**src/rtl/lcm_unit.sv**
```systemverilog
// lcm_unit: lcm(a,b) = (a / gcd) * b via restoring divider then shift-add multiplier.
// Latency: 2*XLEN edges normal, 0 for zero operand / zero gcd, XLEN for inexact gcd.
// Backpressure: ready_o only in IDLE/DONE; result holds until ack_i or a new load.
// Optional build macro LCM_EARLY_EXIT_EN: MUL stops once the multiplier register empties.
module lcm_unit #(
   parameter int XLEN = 16
) (
   input  logic              clk_i,
   input  logic              reset_i,
   input  logic              ld_i,
   input  logic [XLEN-1:0]   a_i,
   input  logic [XLEN-1:0]   b_i,
   input  logic [XLEN-1:0]   gcd_i,
   input  logic              ack_i,
   output logic              ready_o,
   output logic              valid_o,
   output logic [2*XLEN-1:0] lcm_o,
   output logic              err_o
);

   localparam int CW = $clog2(XLEN + 1);
   localparam logic [CW-1:0] LAST = CW'(XLEN - 1);

   typedef enum logic [1:0] {S_IDLE, S_DIV, S_MUL, S_DONE} state_t;

   state_t            r_state;
   state_t            w_state_nx;
   logic [XLEN-1:0]   r_a;       // dividend, shifted out MSB first
   logic [XLEN-1:0]   r_g;       // divisor (supplied gcd)
   logic [XLEN-1:0]   r_q;       // quotient, shifted in LSB
   logic [XLEN:0]     r_rem;     // partial remainder
   logic [XLEN-1:0]   r_mult;    // holds b through DIV, then is the multiplier
   logic [2*XLEN-1:0] r_mcand;   // quotient, shifted left each MUL cycle
   logic [2*XLEN-1:0] r_acc;
   logic [2*XLEN-1:0] r_lcm;
   logic [CW-1:0]     r_cnt;
   logic              r_err;

   logic              w_accept;
   logic              w_fast;
   logic              w_gzero;
   logic [XLEN:0]     w_rem_sh;
   logic              w_ge;
   logic [XLEN:0]     w_rem_nx;
   logic [XLEN-1:0]   w_q_nx;
   logic [2*XLEN-1:0] w_acc_nx;
   logic [XLEN-1:0]   w_mult_nx;
   logic              w_last;
   logic              w_div_err;
   logic              w_mul_end;

   // The multiplier runs as b * quotient (b is the multiplier) so that the
   // early-exit length depends on b's highest set bit.
   assign w_accept  = ld_i & ready_o;
   assign w_fast    = (a_i == '0) || (b_i == '0);
   assign w_gzero   = (gcd_i == '0);
   assign w_rem_sh  = {r_rem[XLEN-1:0], r_a[XLEN-1]};
   assign w_ge      = (w_rem_sh >= {1'b0, r_g});
   assign w_rem_nx  = w_ge ? (w_rem_sh - {1'b0, r_g}) : w_rem_sh;
   assign w_q_nx    = {r_q[XLEN-2:0], w_ge};
   assign w_acc_nx  = r_mult[0] ? (r_acc + r_mcand) : r_acc;
   assign w_mult_nx = r_mult >> 1;
   assign w_last    = (r_cnt == LAST);
   assign w_div_err = w_last && (w_rem_nx != '0);
`ifdef LCM_EARLY_EXIT_EN
   assign w_mul_end = w_last || (w_mult_nx == '0);
`else
   assign w_mul_end = w_last;
`endif

   assign lcm_o = r_lcm;
   assign err_o = r_err;

   // State register
   always_ff @(posedge clk_i) begin
      if (reset_i) r_state <= S_IDLE;
      else         r_state <= w_state_nx;
   end

   // Next-state and handshake outputs
   always_comb begin
      w_state_nx = r_state;
      ready_o    = 1'b0;
      valid_o    = 1'b0;
      case (r_state)
         S_IDLE: begin
            ready_o = 1'b1;
            if (ld_i) w_state_nx = (w_fast || w_gzero) ? S_DONE : S_DIV;
         end
         S_DIV: begin
            if (w_last) w_state_nx = w_div_err ? S_DONE : S_MUL;
         end
         S_MUL: begin
            if (w_mul_end) w_state_nx = S_DONE;
         end
         S_DONE: begin
            ready_o = 1'b1;
            valid_o = 1'b1;
            if (ld_i)       w_state_nx = (w_fast || w_gzero) ? S_DONE : S_DIV;
            else if (ack_i) w_state_nx = S_IDLE;
         end
         default: w_state_nx = S_IDLE;
      endcase
   end

   // Datapath: operand capture, one divide or multiply step per cycle
   always_ff @(posedge clk_i) begin
      if (reset_i) begin
         r_a     <= '0;
         r_g     <= '0;
         r_q     <= '0;
         r_rem   <= '0;
         r_mult  <= '0;
         r_mcand <= '0;
         r_acc   <= '0;
         r_lcm   <= '0;
         r_cnt   <= '0;
         r_err   <= 1'b0;
      end else if (w_accept) begin
         r_a     <= a_i;
         r_g     <= gcd_i;
         r_mult  <= b_i;
         r_q     <= '0;
         r_rem   <= '0;
         r_mcand <= '0;
         r_acc   <= '0;
         r_cnt   <= '0;
         r_err   <= !w_fast && w_gzero;
         if (w_fast || w_gzero) r_lcm <= '0;
      end else if (r_state == S_DIV) begin
         r_a   <= r_a << 1;
         r_rem <= w_rem_nx;
         r_q   <= w_q_nx;
         r_cnt <= r_cnt + CW'(1);
         if (w_last) begin
            r_cnt   <= '0;
            r_mcand <= {{XLEN{1'b0}}, w_q_nx};
            if (w_div_err) begin
               r_lcm <= '0;
               r_err <= 1'b1;
            end
         end
      end else if (r_state == S_MUL) begin
         r_acc   <= w_acc_nx;
         r_mcand <= r_mcand << 1;
         r_mult  <= w_mult_nx;
         r_cnt   <= r_cnt + CW'(1);
         if (w_mul_end) begin
            r_lcm <= w_acc_nx;
            r_err <= 1'b0;
         end
      end
   end

endmodule

```
**config.mk**
```make
export PLATFORM = ihp-sg13g2
export DESIGN_NAME = lcm_unit
export DESIGN_NICKNAME = d
export VERILOG_FILES = /design/src/rtl/lcm_unit.sv
export SDC_FILE = /design/constraint.sdc
export NUM_CORES = 1
export LEC_CHECK = 0
export BUFFER_PORTS_ARGS = -buffer_cell sg13g2_buf_2
export CAP_MARGIN = 20
export CORE_ASPECT_RATIO = 1.25
export CORE_MARGIN = 18
export CORE_UTILIZATION = 50
export DETAILED_ROUTE_END_ITERATION = 8
export MAX_ROUTING_LAYER = Metal4
export PLACE_DENSITY = 0.69
export SLEW_MARGIN = 10
export SYNTH_ARGS = -nofsm -noshare
export SYNTH_HDL_FRONTEND = slang
export SYNTH_SLANG_ARGS = --single-unit
```
**constraint.sdc**
```tcl
create_clock -name clk_i -period 5.75 [get_ports clk_i]
set_input_delay 0 -clock clk_i [delete_from_list [all_inputs] [get_ports clk_i]]
set_output_delay 0 -clock clk_i [all_outputs]
set_load 0.01 [all_outputs]
```
# == Yosys cells after proc, flatten, opt, wreduce, memory -nomap -nowiden ==
# Cells that the tools add are included.
# totals
reg_bits,183
out_inout_bits,35
# classes
add_sub_neg,3
magnitude_cmp,1
n_eq_ne,13
n_mux,36
bitwise,2
n_reduce_logical,22
# op_table
cell,count
two-way mux 32 bit,11
two-way mux 16 bit,5
zero test 16 bit,3
adder 32 bit,1
>= comparator 17 x 16 -> 1 bit,1
two-way mux 17 bit,1
nonzero test 17 bit,1
subtractor 17 x 16 -> 17 bit,1
two-way mux 5 bit,3
two-way mux 2 bit,6
"!= test 3 bit, second input constant",4
two-way mux 1 bit,9
"!= test 2 bit, second input constant",4
case mux 2 bit (4 select lines),1
AND reduction 4 bit,2
AND reduction 2 bit,3
nonzero test 2 bit,3
"adder 5 x 1 -> 5 bit, second input constant",1
"== test 5 x 4 -> 1 bit, second input constant",1
AND reduction 5 bit,1
"== test 2 bit, second input constant",2
OR reduction 2 bit,2
nonzero test 3 bit,1
"== test 2 x 1 -> 1 bit, second input constant",1
other kinds (7),9

# == Longest topological paths before layout ==
# Gate-level depths: netlist of the first run.
# logic_depth
word_depth,8
mapped_depth,18

# == Worst setup path after synthesis of the first run ==
# Ideal clock, no wire load.
# synth_timing
path_kind,reg2reg
startpoint,reg r_rem[4]
endpoint,reg r_lcm[21] (netlist: lcm_o[21])
arrival_ns,2.250
required_time_ns,5.620
setup_slack_ns,3.370
path_stages_with_launch,18
n_path_buf,4
synth_period_minus_slack_ns,2.380
cell_sequence,dfrbpq_1 buf_8 nand2b_1 nand3_1 nor4_2 nor4_1 or4_1 o21ai_1 and2_1 buf_4 nand4_1 a221oi_1 nand4_1 o21ai_1 buf_4 buf_16 nand2_2 o21ai_1
# synth_via
elab_chain_len,6
elab_cells_between_ends,7
# synth_lines
item,line_no,rtl
start: declaration,31,logic [XLEN:0] r_rem;
start signal: assignment,132,r_rem <= w_rem_nx;
subtractor 17 x 16 -> 17 bit or >= comparator 17 x 16 -> 1 bit (tied branches),"59, 58",
two-way mux 17 bit *,59,"assign w_rem_nx = w_ge ? (w_rem_sh - {1'b0, r_g}) : w_rem_sh;"
nonzero test 17 bit *,64,assign w_div_err = w_last && (w_rem_nx != '0);
logical AND 1 bit *,64,
!= test 3 bit (no source line) *,--,
AND reduction 5 bit (no source line) *,--,
end signal: assignment,149,r_lcm <= w_acc_nx;
end: declaration,35,logic [2*XLEN-1:0] r_lcm;
# Mark *: on every way between the ends. The rest lies on a longest branch, timed or not.
# A chain may end at the register's enable or synchronous reset.

# == Final worst setup path of the first run ==
# layout_timing
startpoint,reg r_rem[5]
endpoint,reg r_lcm[16] (netlist: lcm_o[16])
# The elaborated chain is that of the path after synthesis.

==> impl_metrics.tcl, run 1 <==
set metrics [dict create \
    drive_gt1_frac 0.0918 \
    grt_overflow 0 \
    hold_depth 4 \
    synth_top_flop_cell "dfrbpq_1" \
    worst_r2r_path_depth 17 \
    synth.top_cell.area_share 0.419 \
    critPathKind "reg2reg" \
    nWellTaps 0 \
    final.min_clock_period_ns 3.71 \
    fmax_mhz 269 \
    place_area_sq_um 22900 \
    io_buffers 86 \
    grt_max_degree 17 \
    min_from "gcd_i[12]" \
    grt_setup_unrepaired "no" \
    r2r_end "lcm_o[16]" \
    die_y_microns 267 \
    synthCells 1503 \
    clkSlewWorstSetupHoldPaths_ns 0.03 \
    hold_path_end "r_g[12]" \
    syn_area_per_cell_sq_um 14.2 \
    drc 0 \
    leakagePower_nw 1160 \
    cts.htree.levels 5 \
    irDropWorstVdd_uv 3640 \
    hold_path_class "in2reg" \
    r2r_start "r_rem[5]" \
    cts_buffers 49 \
    yosys-top-cells-area "dfrbpq_1, nand2_1, a21oi_1, nor2_1, xnor2_1" \
    status "finished, violations left" \
    insertion_delay_ns 0.37 \
    violations "fanout limit" \
    area_growth_pct 18.8 \
    synth_cell_types 34 \
    grt_pass1_wl_mm 67.5 \
    design.die.area_sq_um 59100 \
    antenna_found_initial 0 \
    diodes 0 \
    ys_ff_latch 183 \
    core_sq_um 41900 \
    required_ns 5.99 \
    syn_area_sq_um 21400 \
    r2r_slack_ns 2.04 \
    tightest_slew_ns 0.734 \
    stdcell_area_sq_um 25400 \
    fin_skew_ns 0.00767 \
    cp_max_fo 8 \
    hold_violations 0 \
    final-seq-area_sq_um 8960 \
    crit_path_start_kind "register" \
    setup_viol 0 \
    cts_tree "built" \
    multi_input_area_sq_um 10900 \
    setup-tns-final_ns 0 \
    hpwl_mm 31.6 \
    row_count 60 \
    cts_root_buf "buf_8" \
    seq_area_frac_synth 0.419 \
    wirelength_mm 42.0 \
    final.fill_count 2235 \
    slew_headroom 0.707 \
    end_kind "register" \
    die_x_microns 221 \
    io_pins 87 \
    drv_fanout 1 \
    hold_ws_ns 0.180 \
    vias 10900 \
    power.density_nw_per_um2 134 \
    viasPerCell 5.91 \
    grtUsageTotal 0.129 \
    slew_viol_final 0 \
    finalNonFillerCells 1840 \
    place_inst 1725 \
    wl_per_cell_microns 22.8 \
    synth_top_cell_by_area "dfrbpq_1" \
    start_util 0.511 \
    grt_pass1_vias 10800 \
    place.gp.congestion 0.660 \
    drt-initial-drc-count 741 \
    timing.final.crit_share 0.646 \
    cts_buffer_depth 3 \
    cts.sinks 183 \
    cp.arrival_ns 3.96 \
    ant_nets 0 \
    drt_pass1_iterations 7 \
    max_cap_viol_count 0 \
    nets 1885 \
    synth_warnings 1 \
]
[sequential cells by signal, indices dropped and copies added, names as in the netlist]
signal,cells
err_o,1
r_q,15
r_acc,32
r_rem,16
r_state,2
r_mcand,32
lcm_o,32
r_g,16
r_mult,16
r_a,16
r_cnt,5
[critical path: stages, from the launching register on]
cell and delay [ns]:
dfrbpq_1 0.23, nand2b_2 0.13, nand3_1 0.18, nor4_2 0.31, nor4_1 0.13, or4_1 0.22
o21ai_1 0.26, buf_1 0.23, and2_1 0.20, buf_1 0.16, o21ai_1 0.11, a221oi_1 0.17
nand4_1 0.16, o21ai_1 0.35, buf_1 0.30, buf_1 0.29, nand2_2 0.10, nand4_1 0.06
[how the worst max path moves through the flow]
stage,from,to,depth (start not counted)
3_5_place_dp,r_rem[5],lcm_o[16],17
4_1_cts,r_rem[5],lcm_o[16],17
2_1_floorplan,r_rem[4],lcm_o[21],17
6_report,r_rem[5],lcm_o[16],17
5_1_grt,r_rem[5],lcm_o[22],17
3_3_place_gp,r_rem[5],lcm_o[26],17
[cells in the mapped netlist (3+ instances only)]
cell type and instances:
buf_4 6, xor2_1 41, nor2b_1 16, and3_1 10, nand4_1 30, o21ai_1 82
nand2b_1 27, inv_1 44, nand2_1 198, or2_1 27, a22oi_1 63, xnor2_1 70
nand2_2 31, or3_1 11, nor2_1 170, buf_1 135, buf_2 3, buf_8 4
nor4_1 31, a21oi_1 154, and2_1 12, and4_1 6, a21o_1 23, buf_16 3
mux2_1 6, a221oi_1 25, nand3_1 34, dfrbpq_1 183, nor3_1 43, nand3b_1 9
[logic make-up (layout without fill, tap and decap cells)]
kind of cell / after synthesis / count (layout) / share of synthesized area
other: 1 / 183 / 0.000339
DFF: 183 / 183 / 0.419
muxes: 6 / 6 / 0.00509
buffers and inverters: 195 / 350 / 0.0731
xor gates and xnor gates: 111 / 111 / 0.0753
AOI/OAI and AO/OA: 347 / 347 / 0.163
and+or+nand+nor: 660 / 660 / 0.265
[cell usage in the layout (no fill, tap or decap), drive strengths merged, types with 6 or more instances in the layout]
| cell type | netlist | routed |
|---|---|---|
| buf | 151 | 240 |
| nand2 | 229 | 229 |
| dfrbpq | 183 | 183 |
| tiehi | 1 | 183 |
| nor2 | 170 | 170 |
| a21oi | 154 | 154 |
| o21ai | 82 | 82 |
| xnor2 | 70 | 70 |
| a22oi | 63 | 63 |
| dlygate4sd3 | 0 | 57 |
| inv | 44 | 53 |
| nor3 | 43 | 43 |
| xor2 | 41 | 41 |
| nand3 | 34 | 34 |
| nor4 | 33 | 33 |
| nand4 | 30 | 30 |
| nand2b | 28 | 28 |
| or2 | 27 | 27 |
| a221oi | 25 | 25 |
| a21o | 23 | 23 |
| nor2b | 16 | 16 |
| and2 | 12 | 12 |
| or3 | 11 | 11 |
| and3 | 10 | 10 |
| nand3b | 9 | 9 |
| mux2 | 6 | 6 |
| and4 | 6 | 6 |
[routing by layer]
metal / global-route usage / routed length (microns) / up-vias
Metal2: 0.238 / 22400 / 4828
Metal3: 0.143 / 17800 / 309
Metal1: - / - / 5743
Metal4: 0.00254 / 1860 / 0
Metal5: - / 0 / -
[layout make-up]
class | instances | area share
Inverter | 44 | 0.00942
Clock inverter | 9 | 0.00193
Timing Repair Buffer | 248 | 0.0972
Clock buffer | 49 | 0.0591
Multi-Input combinational cell | 1124 | 0.428
Sequential cell | 183 | 0.353
Tie cell | 183 | 0.0522
[power by group]
| group | internal (mW) | switching [mW] |
|---|---|---|
| logic | 0.137 | 0.221 |
| clock network | 0.831 | 0.423 |
| registers | 1.76 | 0.0185 |
[through the flow]
step           power, mW  setup slack (ns)   util
3_3_place_gp        2.12              2.29  0.547
5_1_grt             3.51              1.70  0.607
6_report            3.40              2.04  0.607
4_1_cts             3.40              2.06  0.607
2_1_floorplan       2.05              3.37      -
3_5_place_dp        2.12              2.07  0.547
[repair_timing]
| item | in CTS | in global routing |
|---|---|---|
| resized for setup | 0 | 0 |
| hold buffers | 57 | 0 |
| setup buffers | 0 | 0 |
| hold endpoints to repair | 56 | 0 |
Note: power is estimated with default switching activity, not from simulation.
==> run 2, diff against run 1 <==
--- a/config.mk
+++ b/config.mk
@@ -5,6 +5,7 @@
 export SDC_FILE = /design/constraint.sdc
 export NUM_CORES = 1
 export LEC_CHECK = 0
+export ABC_AREA = 1
 export BUFFER_PORTS_ARGS = -buffer_cell sg13g2_buf_2
 export CAP_MARGIN = 20
 export CORE_ASPECT_RATIO = 1.25
@@ -12,7 +13,7 @@
 export CORE_UTILIZATION = 50
 export DETAILED_ROUTE_END_ITERATION = 8
 export MAX_ROUTING_LAYER = Metal4
-export PLACE_DENSITY = 0.69
+export PLACE_DENSITY = 0.7
 export SLEW_MARGIN = 10
 export SYNTH_ARGS = -nofsm -noshare
 export SYNTH_HDL_FRONTEND = slang
==> constraint.sdc (replaced) <==
create_clock -name clk_i -period 3.8 [get_ports clk_i]
set_input_delay 0 -clock clk_i [delete_from_list [all_inputs] [get_ports clk_i]]
set_output_delay 0 -clock clk_i [all_outputs]
set_load 0.01 [all_outputs]
==> run 2 against run 1 <==
Compared with the run above: the run still ends with fanout limit unresolved; combinational power rose to 6.2 times the previous value; utilization up 2.3 points; critical path depth up 14; register-to-register slack worse by 1.7 ns.
==> impl_metrics.tcl, run 2 <==
set metrics [dict create \
    worst_r2r_path_depth 31 \
    drv_fanout 1 \
    synth_cell_types 34 \
    synth_top_cell_by_area "dfrbpq_1" \
    clkSlewWorstSetupHoldPaths_ns 0.03 \
    syn_area_sq_um 19300 \
    nets 1795 \
    slew_headroom 0.864 \
    cts_buffer_depth 3 \
    fmax_mhz 290 \
    max_cap_viol_count 0 \
    min_from "ack_i" \
    grt_pass1_wl_mm 55.3 \
    end_kind "register" \
    area_growth_pct 23.0 \
    timing.final.crit_share 0.908 \
    synth.top_cell.area_share 0.464 \
    grtUsageTotal 0.116 \
    cp_slowest_cell "buf_1" \
    drive_gt1_frac 0.137 \
    cts.htree.levels 5 \
    drt_pass1_iterations 4 \
    mostFrequentLayoutCells "nand2_1, dfrbpq_1, tiehi" \
    status "finished, violations left" \
    syn_area_per_cell_sq_um 14.5 \
    final_common_cell "nand2_1" \
    stdcell_area_sq_um 23800 \
    tightest_slew_ns 0.341 \
    crit_path_start_kind "register" \
    core_sq_um 37700 \
    place_area_sq_um 21300 \
    cp_max_fo 8 \
    design.die.area_sq_um 54200 \
    hold_depth 6 \
    critPathKind "reg2reg" \
    final.min_clock_period_ns 3.45 \
    cp_num_buf_inv 4 \
    r2r_slack_ns 0.35 \
    diodes 0 \
    grt_max_degree 17 \
    cts_root_buf "buf_8" \
    cpMostUsedCell "nand3_1" \
    insertion_delay_ns 0.37 \
    start_util 0.512 \
    vias 9227 \
    slew_viol_final 0 \
    yosys-top-cells-area "dfrbpq_1, nand2_1, a21oi_1, o21ai_1, nor2_1" \
    synth_most_common_cell "nand2_1" \
    hpwl_mm 25.7 \
    synth_top_flop_cell "dfrbpq_1" \
    drt-initial-drc-count 367 \
    hold_path_class "in2reg" \
    required_ns 4.04 \
    io_pins 87 \
    synth_warnings 1 \
    setup-tns-final_ns 0 \
    leakagePower_nw 1000 \
    r2r_start "r_g[1]" \
    hold_violations 0 \
    grt_setup_unrepaired "no" \
    die_y_microns 256 \
    wl_per_cell_microns 19.4 \
    ant_nets 0 \
    hold_ws_ns 0.0415 \
    r2r_end "lcm_o[10]" \
    ys_ff_latch 183 \
    wirelength_mm 33.9 \
    fin_util 0.630 \
    drc 0 \
    cts_buffers 49 \
    power.density_nw_per_um2 305 \
    synth_commonest_cells "nand2_1, dfrbpq_1, a21oi_1" \
    cts.sinks 183 \
    fin_skew_ns 0.00463 \
    setup_viol 0 \
    violations "fanout limit" \
    cts_tree "built" \
    cp.depth 31 \
    slowest_delay_ns 0.27 \
    io_buffers 86 \
    seq_area_frac_synth 0.464 \
    irDropWorstVdd_uv 7790 \
    final.fill_count 1988 \
    place.gp.congestion 0.669 \
    viasPerCell 5.27 \
    row_count 57 \
    antenna_found_initial 0 \
    crit_family "simple AND/OR/NAND/NOR gates" \
    grt_overflow 0 \
    cp.arrival_ns 3.70 \
    nWellTaps 0 \
    synthCells 1337 \
    die_x_microns 212 \
    hold_path_end "r_state[0]" \
    grt_pass1_vias 9306 \
]
[run 2: cell types whose count changed in the layout (fill, tap and decap cells not counted), sizes merged, moves of 22 or more]
| cell | change |
|---|---|
| nor3 | -38 |
| nand2 | +40 |
| a21o | -22 |
| xnor2 | -52 |
| nand2b | +27 |
| nor2b | +32 |
| inv | +86 |
| o21ai | +42 |
| a22oi | -46 |
| nor2 | -46 |
| a21oi | +23 |
| nand4 | -26 |
[run 2: worst register-to-register path: cells and delay by family, from the launching register on]
family | cells | stage delay (ns)
DFF | 1 | 0.21
buffers and inverters | 4 | 0.72
xor gates and xnor gates | 1 | 0.13
and+or+nand+nor | 16 | 1.35
AOI/OAI and AO/OA | 10 | 0.90
[run 2: area by class of cell]
class                      count  area, sq um  share of cell area
clock inverter                 9         49.0             0.00206
sequential                   183         8960               0.377
clock buffer                  49         1500              0.0632
inverter                     130          713              0.0300
multi-input combinational    950         8790               0.369
tie                          183         1330              0.0558
timing repair buffer         246         2440               0.103
[run 2: worst max path at each step]
stage,from,to,slack [ns]
after floorplan,r_rem[0],lcm_o[21],1.10
after global placement,r_a[15],lcm_o[30],0.43
after detailed placement,r_g[1],lcm_o[9],0.31
after CTS,r_g[1],lcm_o[10],0.29
after global routing,r_g[1],lcm_o[5],0.005
final,r_g[1],lcm_o[10],0.35
[run 2: logic make-up (layout without fill, tap and decap cells)]
family / after synthesis / count (layout) / share of synthesized area
buf+inv: 203 / 434 / 0.0817
flops: 183 / 183 / 0.464
other cells: 1 / 183 / 0.000375
compound gates: 350 / 350 / 0.185
xor+xnor: 38 / 38 / 0.0285
simple gates: 562 / 562 / 0.241
[run 2: report_power, final]
| group | total, mW | internal (mW) | switching (mW) |
|---|---|---|---|
| Clock | 1.86 | 1.26 | 0.606 |
| Sequential | 3.18 | 3.04 | 0.143 |
| Combinational | 2.21 | 0.814 | 1.40 |
[run 2: per-layer routing]
metal   vias to the layer above  track usage  routed length, microns
Metal1                     5172            -                       -
Metal5                        -            -                       0
Metal2                     3918        0.211                   18300
Metal4                        0     0.000163                     767
Metal3                      137        0.132                   14800
[run 2: repair_timing]
action                                 CTS  global route
hold buffers                            53             0
setup buffers                            0             3
setup endpoints to repair                0            12
endpoints found under the hold margin   52             0
gates resized for setup                  0             0
[run 2: per-stage QoR]
stage / cells / power (mW) / setup slack [ns]
floorplan: 1519 / 5.02 / 1.10
global placement: 1636 / 5.28 / 0.429
detailed placement: 1636 / 5.34 / 0.314
CTS: 1747 / 7.26 / 0.288
global route: 1750 / 7.68 / 0.00529
finish: 1750 / 7.26 / 0.348
==> run 3, diff against run 2 <==
--- a/config.mk
+++ b/config.mk
@@ -5,15 +5,14 @@
 export SDC_FILE = /design/constraint.sdc
 export NUM_CORES = 1
 export LEC_CHECK = 0
-export ABC_AREA = 1
+export ABC_AREA = 0
 export BUFFER_PORTS_ARGS = -buffer_cell sg13g2_buf_2
-export CAP_MARGIN = 20
 export CORE_ASPECT_RATIO = 1.25
 export CORE_MARGIN = 18
 export CORE_UTILIZATION = 50
 export DETAILED_ROUTE_END_ITERATION = 8
 export MAX_ROUTING_LAYER = Metal4
-export PLACE_DENSITY = 0.7
+export PLACE_DENSITY = 0.69
 export SLEW_MARGIN = 10
 export SYNTH_ARGS = -nofsm -noshare
 export SYNTH_HDL_FRONTEND = slang
==> run 3 against run 2 <==
Compared with the run above: the flow still finishes with violations (fanout limit); power fell by 29%; final area rose by 6.9%; combinational power fell by 76%; utilization fell by 2.3 points; die area rose by 9.0%; clock skew rose by 0.0050 ns; register-to-register slack improved by 0.28 ns; critical path type unchanged; largest cell class is now multi-input gates; highest routed layer unchanged.
==> impl_metrics.tcl, run 3 (synthesized netlist as in run 1, its figures left out) <==
set metrics [dict create \
    start_util 0.511 \
    tightest_slew_ns 0.630 \
    irDropWorstVdd_uv 2820 \
    cp.arrival_ns 3.42 \
    worst_r2r_path_depth 16 \
    viasPerCell 5.96 \
    fmax_mhz 315 \
    slew_viol_final 0 \
    drt-initial-drc-count 559 \
    power.density_nw_per_um2 202 \
    final-seq-area_sq_um 8960 \
    io_pins 87 \
    antenna_found_initial 0 \
    cts_root_buf "buf_8" \
    final.min_clock_period_ns 3.18 \
    nWellTaps 0 \
    r2r_start "r_rem[5]" \
    hold_ws_ns 0.178 \
    place_inst 1724 \
    io_buffers 86 \
    cts.sinks 183 \
    grt_max_degree 17 \
    mostFrequentLayoutCells "nand2_1, dfrbpq_1, tiehi" \
    violations "fanout limit" \
    crit_path_end "lcm_o[4]" \
    cts_tree "built" \
    grtUsageTotal 0.127 \
    cts.htree.levels 5 \
    grt_pass1_vias 10800 \
    die_y_microns 267 \
    hold_path_class "in2reg" \
    setup_viol 0 \
    die_x_microns 221 \
    nets 1884 \
    intPower_mw 4.13 \
    row_count 60 \
    timing.final.crit_share 0.836 \
    leakagePower_nw 1170 \
    ant_nets 0 \
    hold_violations 0 \
    max_cap_viol_count 0 \
    drv_fanout 1 \
    cts_buffers 49 \
    cp_max_fo 8 \
    fin_util 0.607 \
    clkSlewWorstSetupHoldPaths_ns 0.03 \
    final.fill_count 2200 \
    r2r_end "lcm_o[4]" \
    final_common_cell "nand2_1" \
    place.gp.congestion 0.662 \
    drive_gt1_frac 0.0924 \
    crit_path_start_kind "register" \
    grt_pass1_wl_mm 66.6 \
    clkPwrFrac 0.369 \
    switchingPower_mw 0.992 \
    end_kind "register" \
    required_ns 4.04 \
    critPathKind "reg2reg" \
    area_growth_pct 18.8 \
    vias 11000 \
    grt_setup_unrepaired "no" \
    design.die.area_sq_um 59100 \
    wirelength_mm 41.0 \
    drt_pass1_iterations 5 \
    crit_start "r_rem[5]" \
    core_sq_um 41900 \
    slew_headroom 0.749 \
    power_frac_seq 0.526 \
    cts_buffer_depth 3 \
    power_mw 5.13 \
    drc 0 \
    finalNonFillerCells 1839 \
    hpwl_mm 30.8 \
    setup-tns-final_ns 0 \
    status "finished, violations left" \
    multi_input_area_sq_um 10900 \
    swShare 0.194 \
    grt_overflow 0 \
    insertion_delay_ns 0.38 \
    wl_per_cell_microns 22.3 \
    diodes 0 \
    fin_skew_ns 0.00960 \
    power_frac_comb 0.104 \
    r2r_slack_ns 0.62 \
]
run 3: cell count changes in the layout (fill, tap and decap cells not counted), moves of 22 or more:
cell,change
nor3_1,+38
nand4_1,+26
nand2_2,-26
o21ai_1,-42
nor2b_1,-32
inv_1,-85
nor2_1,+51
nand2b_1,-27
or2_1,+22
a21o_1,+22
a21oi_2,-36
a22oi_1,+46
xnor2_1,+52
run 3: final cells by class:
class / instances / share of cell area
clock buffers: 49 / 0.0592
clock inverters: 9 / 0.00193
inverters: 44 / 0.00942
multi-input cells: 1124 / 0.428
flip-flops and latches: 183 / 0.353
tie cells: 183 / 0.0522
repair buffers: 247 / 0.0971
run 3: worst max-delay path, cell delays in order (launching register included):
cell and delay (ns):
dfrbpq_1 0.23, nand2b_2 0.13, nand3_1 0.18, nor4_2 0.30, nor4_1 0.14, or4_1 0.22, o21ai_1 0.30, and2_1 0.25
buf_1 0.17, o21ai_1 0.09, a221oi_1 0.17, nand4_1 0.15, o21ai_1 0.11, buf_2 0.18, buf_1 0.27, nand2_2 0.09
o21ai_1 0.05
run 3: timing repair:
item / CTS / global route
setup buffers: 0 / 0
gates resized for setup: 0 / 0
endpoints found under the hold margin: 52 / 0
hold buffers: 57 / 0
run 3: per-stage QoR:
| stage | setup slack [ns] | cell area, sq um |
|---|---|---|
| finish | 0.624 | 25400 |
| global route | 0.309 | 25400 |
| CTS | 0.616 | 25400 |
| detailed placement | 0.626 | 22900 |
| global placement | 0.775 | 22900 |
| floorplan | 1.42 | 22700 |
run 3: power by group through the flow:
| stage | combinational [mW] | sequential, mW | clock [mW] |
|---|---|---|---|
| 6_report | 0.536 | 2.70 | 1.89 |
| 2_1_floorplan | 0.398 | 2.70 | 0 |
| 5_1_grt | 0.596 | 2.70 | 2.01 |
| 3_5_place_dp | 0.487 | 2.72 | 0 |
| 3_3_place_gp | 0.480 | 2.72 | 0 |
| 4_1_cts | 0.525 | 2.70 | 1.92 |
run 3: per-layer routing:
layer   up-vias  GRT usage  wire length, microns
Metal5        -          -                     0
Metal3      306      0.143                 17600
Metal4        0    0.00203                  1770
Metal2     4928      0.232                 21700
Metal1     5728          -                     -
run 3: how the worst min path moves through the flow:
stage	cells after the start	end	slack, ns	startpoint
2_1_floorplan	2	r_a[0]	0.11	a_i[0]
3_3_place_gp	3	r_g[12]	0.18	gcd_i[12]
3_5_place_dp	3	r_g[12]	0.18	gcd_i[12]
4_1_cts	4	r_g[12]	0.15	gcd_i[12]
5_1_grt	4	r_g[1]	0.15	gcd_i[1]
6_report	4	r_g[12]	0.18	gcd_i[12]
